[config.mk]
export PLATFORM = asap7
export DESIGN_NAME = alarm_seq_ctrl_flat
export DESIGN_NICKNAME = d
export VERILOG_FILES = /design/src/rtl/alarm_seq_ctrl_if.sv /design/src/rtl/alarm_seq_ctrl.sv /design/src/flat_wrapper.sv
export SDC_FILE = /design/constraint.sdc
export NUM_CORES = 1
export LEC_CHECK = 0
export BUFFER_PORTS_ARGS = -buffer_cell BUFx2_ASAP7_75t_R
export CAP_MARGIN = 20
export CORE_MARGIN = 0.5
export CORE_UTILIZATION = 41
export CORNER = TC
export DETAILED_ROUTE_END_ITERATION = 8
export PLACE_DENSITY_LB_ADDON = 0.25
export SLEW_MARGIN = 20
export SYNTH_ARGS = -nofsm -noshare
export SYNTH_HDL_FRONTEND = slang
export SYNTH_SLANG_ARGS = --single-unit
[constraint.sdc]
# times in ps, capacitances in fF
create_clock -name m_clk -period 656 [get_ports m_clk]
set_clock_uncertainty 5 [all_clocks]
set_input_delay 131.2 -clock m_clk [delete_from_list [all_inputs] [get_ports m_clk]]
set_output_delay 131.2 -clock m_clk [all_outputs]
set_load 1 [all_outputs]
[src/rtl/alarm_seq_ctrl_if.sv]
// alarm_seq_ctrl_if: groups the button, time-of-day and setpoint inputs with
// the trigger/status outputs of the alarm sequencer. Clock and reset are
// plain ports on the modules themselves.
interface alarm_seq_ctrl_if;
   logic       set_btn;
   logic       stop_btn;
   logic       snooze_btn;
   logic       alarm_en;
   logic [4:0] hh_now;
   logic [5:0] mm_now;
   logic [4:0] alm_hh_in;
   logic [5:0] alm_mm_in;

   logic       trigger;
   logic [4:0] alm_hh;
   logic [5:0] alm_mm;
   logic       ringing;
   logic       snoozing;
   logic [2:0] ctrl_state;

   // Drives the buttons/time and observes the sequencer
   modport master (
      output set_btn, stop_btn, snooze_btn, alarm_en,
      output hh_now, mm_now, alm_hh_in, alm_mm_in,
      input  trigger, alm_hh, alm_mm, ringing, snoozing, ctrl_state
   );

   // The sequencer itself
   modport slave (
      input  set_btn, stop_btn, snooze_btn, alarm_en,
      input  hh_now, mm_now, alm_hh_in, alm_mm_in,
      output trigger, alm_hh, alm_mm, ringing, snoozing, ctrl_state
   );
endinterface

[src/rtl/alarm_seq_ctrl.sv]
// alarm_seq_ctrl: turns button edges, the time-of-day match and second
// timers into single-cycle trigger pulses for the idle/load/alarm FSM,
// holds the alarm setpoint and reports the sequencer state.
// Optional feature macro: ALARM_SNOOZE_EN (adds SNZ_GAP/SNOOZE states).
module alarm_seq_ctrl #(
   parameter int unsigned TICK_DIV    = 50_000_000,
   parameter int unsigned RING_SECS   = 60,
   parameter int unsigned SNOOZE_SECS = 300
) (
   input  logic             m_clk,
   input  logic             m_reset,
   alarm_seq_ctrl_if.slave  bus
);

   localparam int unsigned PRE_W = (TICK_DIV > 1) ? $clog2(TICK_DIV) : 1;
`ifdef ALARM_SNOOZE_EN
   localparam int unsigned CNT_MAX = (RING_SECS > SNOOZE_SECS) ? RING_SECS : SNOOZE_SECS;
`else
   localparam int unsigned CNT_MAX = RING_SECS;
`endif
   localparam int unsigned CNT_W = $clog2(CNT_MAX + 1);

   localparam logic [PRE_W-1:0] PRE_LAST   = PRE_W'(TICK_DIV - 1);
   localparam logic [CNT_W-1:0] CNT_SAT    = CNT_W'(CNT_MAX);
   localparam logic [CNT_W-1:0] RING_END   = CNT_W'(RING_SECS);
`ifdef ALARM_SNOOZE_EN
   localparam logic [CNT_W-1:0] SNOOZE_END = CNT_W'(SNOOZE_SECS);
`endif

   typedef enum logic [2:0] {
      ST_IDLE    = 3'd0,
      ST_ARMED   = 3'd1,
`ifdef ALARM_SNOOZE_EN
      ST_SNZ_GAP = 3'd3,
      ST_SNOOZE  = 3'd4,
`endif
      ST_RING    = 3'd2
   } state_t;

   state_t           state_q, state_d;
   logic [PRE_W-1:0] pre_q, pre_d;
   logic [CNT_W-1:0] cnt_q, cnt_d;
   logic             sec_tick;

   logic             set_s_q, set_s_d, set_p_q, set_p_d;
   logic             stop_s_q, stop_s_d, stop_p_q, stop_p_d;
   logic             set_edge, stop_edge;
`ifdef ALARM_SNOOZE_EN
   logic             snz_s_q, snz_s_d, snz_p_q, snz_p_d;
   logic             snz_edge;
   logic             gap_q, gap_d;
`else
   logic             unused_snooze;
`endif

   logic             match_now, match_load, match_q, match_d, match_edge;
   logic             hold;

   logic             trigger_q, trigger_d;
   logic             ringing_q, ringing_d;
   logic             snoozing_q, snoozing_d;
   logic [4:0]       alm_hh_q, alm_hh_d;
   logic [5:0]       alm_mm_q, alm_mm_d;

   assign sec_tick   = (pre_q == PRE_LAST);
   assign set_edge   = set_s_q & ~set_p_q;
   assign stop_edge  = stop_s_q & ~stop_p_q;
`ifdef ALARM_SNOOZE_EN
   assign snz_edge   = snz_s_q & ~snz_p_q;
`else
   assign unused_snooze = bus.snooze_btn;
`endif

   assign match_now  = bus.alarm_en & (bus.hh_now == alm_hh_q) & (bus.mm_now == alm_mm_q);
   // Match value the new setpoint would give; loaded on latch so arming inside
   // the matching minute waits for the next occurrence
   assign match_load = bus.alarm_en & (bus.hh_now == bus.alm_hh_in) & (bus.mm_now == bus.alm_mm_in);
   assign match_edge = match_now & ~match_q;

   // While a trigger is high no new trigger may be issued; the previous-sample
   // registers freeze so any edge arriving then is served one cycle later
   assign hold = trigger_q;

   assign bus.trigger    = trigger_q;
   assign bus.alm_hh     = alm_hh_q;
   assign bus.alm_mm     = alm_mm_q;
   assign bus.ringing    = ringing_q;
   assign bus.snoozing   = snoozing_q;
   assign bus.ctrl_state = state_q;

   // Next-state, trigger, timers, edge samplers and setpoint
   always_comb begin
      state_d   = state_q;
      trigger_d = 1'b0;
      alm_hh_d  = alm_hh_q;
      alm_mm_d  = alm_mm_q;
      match_d   = hold ? match_q : match_now;
      pre_d     = sec_tick ? '0 : pre_q + 1'b1;

      set_s_d   = bus.set_btn;
      stop_s_d  = bus.stop_btn;
      set_p_d   = hold ? set_p_q  : set_s_q;
      stop_p_d  = hold ? stop_p_q : stop_s_q;
`ifdef ALARM_SNOOZE_EN
      snz_s_d   = bus.snooze_btn;
      snz_p_d   = hold ? snz_p_q : snz_s_q;
`endif

      case (state_q)
         ST_IDLE: begin
            if (set_edge && !hold) begin
               alm_hh_d  = bus.alm_hh_in;
               alm_mm_d  = bus.alm_mm_in;
               match_d   = match_load;
               trigger_d = 1'b1;
               state_d   = ST_ARMED;
            end
         end
         ST_ARMED: begin
            if (set_edge) begin
               alm_hh_d = bus.alm_hh_in;
               alm_mm_d = bus.alm_mm_in;
               match_d  = match_load;
            end else if (match_edge && !hold) begin
               trigger_d = 1'b1;
               state_d   = ST_RING;
            end
         end
         ST_RING: begin
            if (!hold) begin
               if (stop_edge || (cnt_q == RING_END)) begin
                  trigger_d = 1'b1;
                  state_d   = ST_IDLE;
               end
`ifdef ALARM_SNOOZE_EN
               else if (snz_edge) begin
                  trigger_d = 1'b1;
                  state_d   = ST_SNZ_GAP;
               end
`endif
            end
         end
`ifdef ALARM_SNOOZE_EN
         ST_SNZ_GAP: begin
            if (gap_q) begin
               trigger_d = 1'b1;
               state_d   = ST_SNOOZE;
            end
         end
         ST_SNOOZE: begin
            if (!hold && (cnt_q == SNOOZE_END)) begin
               trigger_d = 1'b1;
               state_d   = ST_RING;
            end
         end
`endif
         default: begin
            state_d = ST_IDLE;
         end
      endcase

      if (state_d != state_q) begin
         cnt_d = '0;
      end else if (sec_tick && (cnt_q != CNT_SAT)) begin
         cnt_d = cnt_q + 1'b1;
      end else begin
         cnt_d = cnt_q;
      end

`ifdef ALARM_SNOOZE_EN
      gap_d      = (state_q == ST_SNZ_GAP) && (state_d == ST_SNZ_GAP);
      snoozing_d = (state_d == ST_SNZ_GAP) || (state_d == ST_SNOOZE);
`else
      snoozing_d = 1'b0;
`endif
      ringing_d  = (state_d == ST_RING);
   end

   // All sequencer state and registered outputs
   always_ff @(posedge m_clk or posedge m_reset) begin
      if (m_reset) begin
         state_q    <= ST_IDLE;
         pre_q      <= '0;
         cnt_q      <= '0;
         set_s_q    <= 1'b0;
         set_p_q    <= 1'b0;
         stop_s_q   <= 1'b0;
         stop_p_q   <= 1'b0;
`ifdef ALARM_SNOOZE_EN
         snz_s_q    <= 1'b0;
         snz_p_q    <= 1'b0;
         gap_q      <= 1'b0;
`endif
         match_q    <= 1'b0;
         trigger_q  <= 1'b0;
         ringing_q  <= 1'b0;
         snoozing_q <= 1'b0;
         alm_hh_q   <= '0;
         alm_mm_q   <= '0;
      end else begin
         state_q    <= state_d;
         pre_q      <= pre_d;
         cnt_q      <= cnt_d;
         set_s_q    <= set_s_d;
         set_p_q    <= set_p_d;
         stop_s_q   <= stop_s_d;
         stop_p_q   <= stop_p_d;
`ifdef ALARM_SNOOZE_EN
         snz_s_q    <= snz_s_d;
         snz_p_q    <= snz_p_d;
         gap_q      <= gap_d;
`endif
         match_q    <= match_d;
         trigger_q  <= trigger_d;
         ringing_q  <= ringing_d;
         snoozing_q <= snoozing_d;
         alm_hh_q   <= alm_hh_d;
         alm_mm_q   <= alm_mm_d;
      end
   end

endmodule
[src/flat_wrapper.sv]
// flat-port wrapper written by rule: the top's interface ports become plain ports
module alarm_seq_ctrl_flat 
#(
   parameter int unsigned TICK_DIV    = 50_000_000,
   parameter int unsigned RING_SECS   = 60,
   parameter int unsigned SNOOZE_SECS = 300
)
  (m_clk, m_reset, bus_set_btn, bus_stop_btn, bus_snooze_btn, bus_alarm_en, bus_hh_now, bus_mm_now, bus_alm_hh_in, bus_alm_mm_in, bus_trigger, bus_alm_hh, bus_alm_mm, bus_ringing, bus_snoozing, bus_ctrl_state);
  alarm_seq_ctrl_if bus_i ();
  input  logic m_clk;
  input  logic m_reset;
  input wire logic [$bits(bus_i.set_btn)-1:0] bus_set_btn;
  input wire logic [$bits(bus_i.stop_btn)-1:0] bus_stop_btn;
  input wire logic [$bits(bus_i.snooze_btn)-1:0] bus_snooze_btn;
  input wire logic [$bits(bus_i.alarm_en)-1:0] bus_alarm_en;
  input wire logic [$bits(bus_i.hh_now)-1:0] bus_hh_now;
  input wire logic [$bits(bus_i.mm_now)-1:0] bus_mm_now;
  input wire logic [$bits(bus_i.alm_hh_in)-1:0] bus_alm_hh_in;
  input wire logic [$bits(bus_i.alm_mm_in)-1:0] bus_alm_mm_in;
  output wire logic [$bits(bus_i.trigger)-1:0] bus_trigger;
  output wire logic [$bits(bus_i.alm_hh)-1:0] bus_alm_hh;
  output wire logic [$bits(bus_i.alm_mm)-1:0] bus_alm_mm;
  output wire logic [$bits(bus_i.ringing)-1:0] bus_ringing;
  output wire logic [$bits(bus_i.snoozing)-1:0] bus_snoozing;
  output wire logic [$bits(bus_i.ctrl_state)-1:0] bus_ctrl_state;
  assign bus_i.set_btn = bus_set_btn;
  assign bus_i.stop_btn = bus_stop_btn;
  assign bus_i.snooze_btn = bus_snooze_btn;
  assign bus_i.alarm_en = bus_alarm_en;
  assign bus_i.hh_now = bus_hh_now;
  assign bus_i.mm_now = bus_mm_now;
  assign bus_i.alm_hh_in = bus_alm_hh_in;
  assign bus_i.alm_mm_in = bus_alm_mm_in;
  assign bus_trigger = bus_i.trigger;
  assign bus_alm_hh = bus_i.alm_hh;
  assign bus_alm_mm = bus_i.alm_mm;
  assign bus_ringing = bus_i.ringing;
  assign bus_snoozing = bus_i.snoozing;
  assign bus_ctrl_state = bus_i.ctrl_state;
  alarm_seq_ctrl #(.TICK_DIV(TICK_DIV), .RING_SECS(RING_SECS), .SNOOZE_SECS(SNOOZE_SECS)) u_core (.m_clk(m_clk), .m_reset(m_reset), .bus(bus_i));
endmodule
==> impl_metrics.ini <==
[place]
dpl_cell_area_um2 = 47.8
dpl.hpwl_um = 529
dpl_worst_slack_ps = 270
finalWeightedCongestion = 0.534
io_buffer_count = 41
placedCellCount = 427

[setup_path]
r2r-start = u_core.pre_q[0]
crit_fanout = 11
start_kind = flip-flop
reg2reg_slack_ps = 270
worst-r2r-cell-count = 5
r2r_end = u_core.pre_q[24]
arrival_ps = 425
setup.worst_path.class = reg -> reg
crit_required_ps = 695
end_kind = flip-flop

[sta]
finalCritPeriodShare_pct = 58.8
setup_tns_ps = 0
tightestPinTransition_ps = 221
setup_viol = 0
hold_slack_ps = 52.9
drv_slew = 0
fmax_mhz = 2590
period_minus_slack_ps = 386
finalWorstSetupSlack_ps = 270
finalHoldViolCount = 0
rsz0062_at_grt = no
relSlewSlack_pct = 30.8

[layout]
fin_util_pct = 48.7
multi_input_area_um2 = 19.7
drive_gt1_share_pct = 35.2
finalInstanceArea_um2 = 48.6
syn_to_final_growth_pct = 17.2
instances_no_fill = 435
seq_area_um2 = 19.3
n_antenna_cell = 0
nFillCells = 534
layout.nets = 388

[global_routing]
gr-total-overflow = 0
grt_pass1_vias = 2733
grt_start_max_net_pins = 52
grtUsageTotal_pct = 7.42
grt_first_pass_wirelength_um = 1200

[floorplanning]
dieWidth_um = 11.1
rows = 37
core_area_um2 = 99.8
boundaryPins = 45
die_area_um2 = 122
die_height_um = 11.1
start_util_pct = 41.5

[pwr]
peakVddDrop_uv = 1750
power_leakage_nw = 32.7
finalPower_mw = 0.153
power_density_mw_per_mm2 = 3150

[clocking]
cts-root-buf = BUFx2
postCtsHoldBufs = 0
clk_latency_ps = 59
clock_sinks = 51
cts_setup_buffers = 0
cts_tree = done
numCtsBuffers = 5
post_cts_resized = 0
cts_buffer_depth = 2
clk_pin_slew_ps = 46
htree_levels = 2

[routing]
wl_per_cell_um = 1.62
first_pass_iters = 4
drc = 0
first_iter_violations = 74
ant_nets = 0
routed_wl_um = 706
via_per_inst = 6.34
vias = 2757

[logic_synthesis]
syn_area_per_cell_um2 = 0.152
synth_seq_area_share_pct = 46.6
synthesis.area_um2 = 41.5
ys_seq_elements = 51
synth_cells = 273
yosys_warnings = 1
synthArstFlopShare_pct = 100
synthFlopType = DFFASRHQNx1
synth_cell_types = 31

[hold_path]
holdPathStages = 0
worstHoldEndpoint = u_core.pre_q[0]
holdCritStartpoint = u_core.pre_q[0]
hold_path_class = reg -> reg

[run_status]
status = finished clean

[job]
cap_violations = 0
-- layout make-up --
| cell class | count | share of cell area [%] |
|---|---|---|
| clock inverters | 2 | 0.360 |
| inverters | 31 | 2.82 |
| well taps | 74 | 4.44 |
| tie cells | 53 | 4.77 |
| multi-input cells | 177 | 40.5 |
| repair buffers | 41 | 6.15 |
| clock buffers | 6 | 1.17 |
| flip-flops and latches | 51 | 39.8 |
-- registers in the layout (all words and copies together) (netlist names) --
register               count
u_core.bus.alm_mm          6
u_core.bus.ringing         1
u_core.stop_p_q            1
u_core.stop_s_q            1
u_core.set_s_q             1
u_core.match_q             1
u_core.bus.ctrl_state      1
u_core.bus.alm_hh          5
u_core.cnt_q               6
u_core.bus.trigger         1
u_core.set_p_q             1
u_core.pre_q              26
-- power breakdown --
| part | leakage (nW) | internal [mW] | switching (mW) |
|---|---|---|---|
| Clock | 0.853 | 0.0158 | 0.0301 |
| Sequential | 8.14 | 0.0666 | 0.00452 |
| Combinational | 23.7 | 0.0191 | 0.0166 |
| Total | 32.7 | 0.102 | 0.0512 |
-- layer usage --
metal,vias to the layer above,global-route usage [%],routed length (um)
M3,121,15.8,371
M6,0,0,0
M1,1059,-,-
M5,0,1.63,19
M4,43,1.51,32
M7,-,0,0
M2,1534,17.2,282
-- cells in the mapped netlist (3+ instances only) --
master | number | area, um^2
DFFASRHQNx1 | 51 | 19.3
INVx1 | 31 | 1.36
XOR2x2 | 19 | 3.05
OR3x1 | 17 | 1.49
OR2x2 | 16 | 1.40
OR4x1 | 15 | 1.53
OA21x2 | 14 | 1.43
OAI21x1 | 14 | 1.63
AND3x1 | 10 | 0.875
BUFx2 | 10 | 0.729
NAND2x1 | 10 | 0.875
AND2x2 | 9 | 0.787
OR5x1 | 9 | 1.05
OA211x2 | 8 | 0.933
XNOR2x2 | 8 | 1.28
NOR2x1 | 5 | 0.437
AO21x1 | 4 | 0.350
NOR3x1 | 4 | 0.642
AND5x1 | 3 | 0.350
-- worst max path at each step --
stage	startpoint	end	slack, ps	depth (start not counted)
3_3_place_gp	bus_hh_now[4]	u_core.cnt_q[3]	270	6
3_5_place_dp	bus_hh_now[4]	u_core.cnt_q[2]	270	6
5_1_grt	u_core.pre_q[0]	u_core.pre_q[24]	258	5
2_1_floorplan	bus_hh_now[4]	u_core.cnt_q[0]	308	5
6_report	u_core.pre_q[0]	u_core.pre_q[24]	270	5
4_1_cts	u_core.pre_q[0]	u_core.pre_q[24]	270	5
-- critical path: stages, from the launching register on --
cell	delay [ps]
DFFASRHQNx1	85
OR5x1	61
OR5x1	87
OR3x1	49
OR4x1	46
XOR2x2	36
-- logic make-up after synthesis --
| logic type | after synthesis | synth area share, % |
|---|---|---|
| other | 2 | 0.211 |
| AND/OR/NAND/NOR | 103 | 24.1 |
| flip-flops | 51 | 46.6 |
| buffers and inverters | 43 | 5.73 |
| AO/OA/AOI/OAI | 47 | 12.9 |
| XOR/XNOR | 27 | 10.4 |
-- placed cells by master (no fill, tap or decap), types with 2 or more instances in the layout --
cell | Yosys | final
DFFASRHQNx1 | 51 | 51
TIEHIx1 | 1 | 51
BUFx2 | 10 | 46
INVx1 | 31 | 30
XOR2x2 | 19 | 19
OR3x1 | 17 | 17
OR2x2 | 16 | 16
OR4x1 | 15 | 15
OA21x2 | 14 | 14
OAI21x1 | 14 | 14
NAND2x1 | 10 | 10
AND3x1 | 10 | 10
AND2x2 | 9 | 9
OR5x1 | 9 | 9
XNOR2x2 | 8 | 8
OA211x2 | 8 | 8
NOR2x1 | 5 | 5
AO21x1 | 4 | 4
NOR3x1 | 4 | 4
AND5x1 | 3 | 3
AO22x1 | 2 | 2
AND4x1 | 2 | 2
AOI21x1 | 2 | 2
TIELOx1 | 1 | 2
INVx4 | 0 | 2
Note: power is estimated with default switching activity, not from simulation.
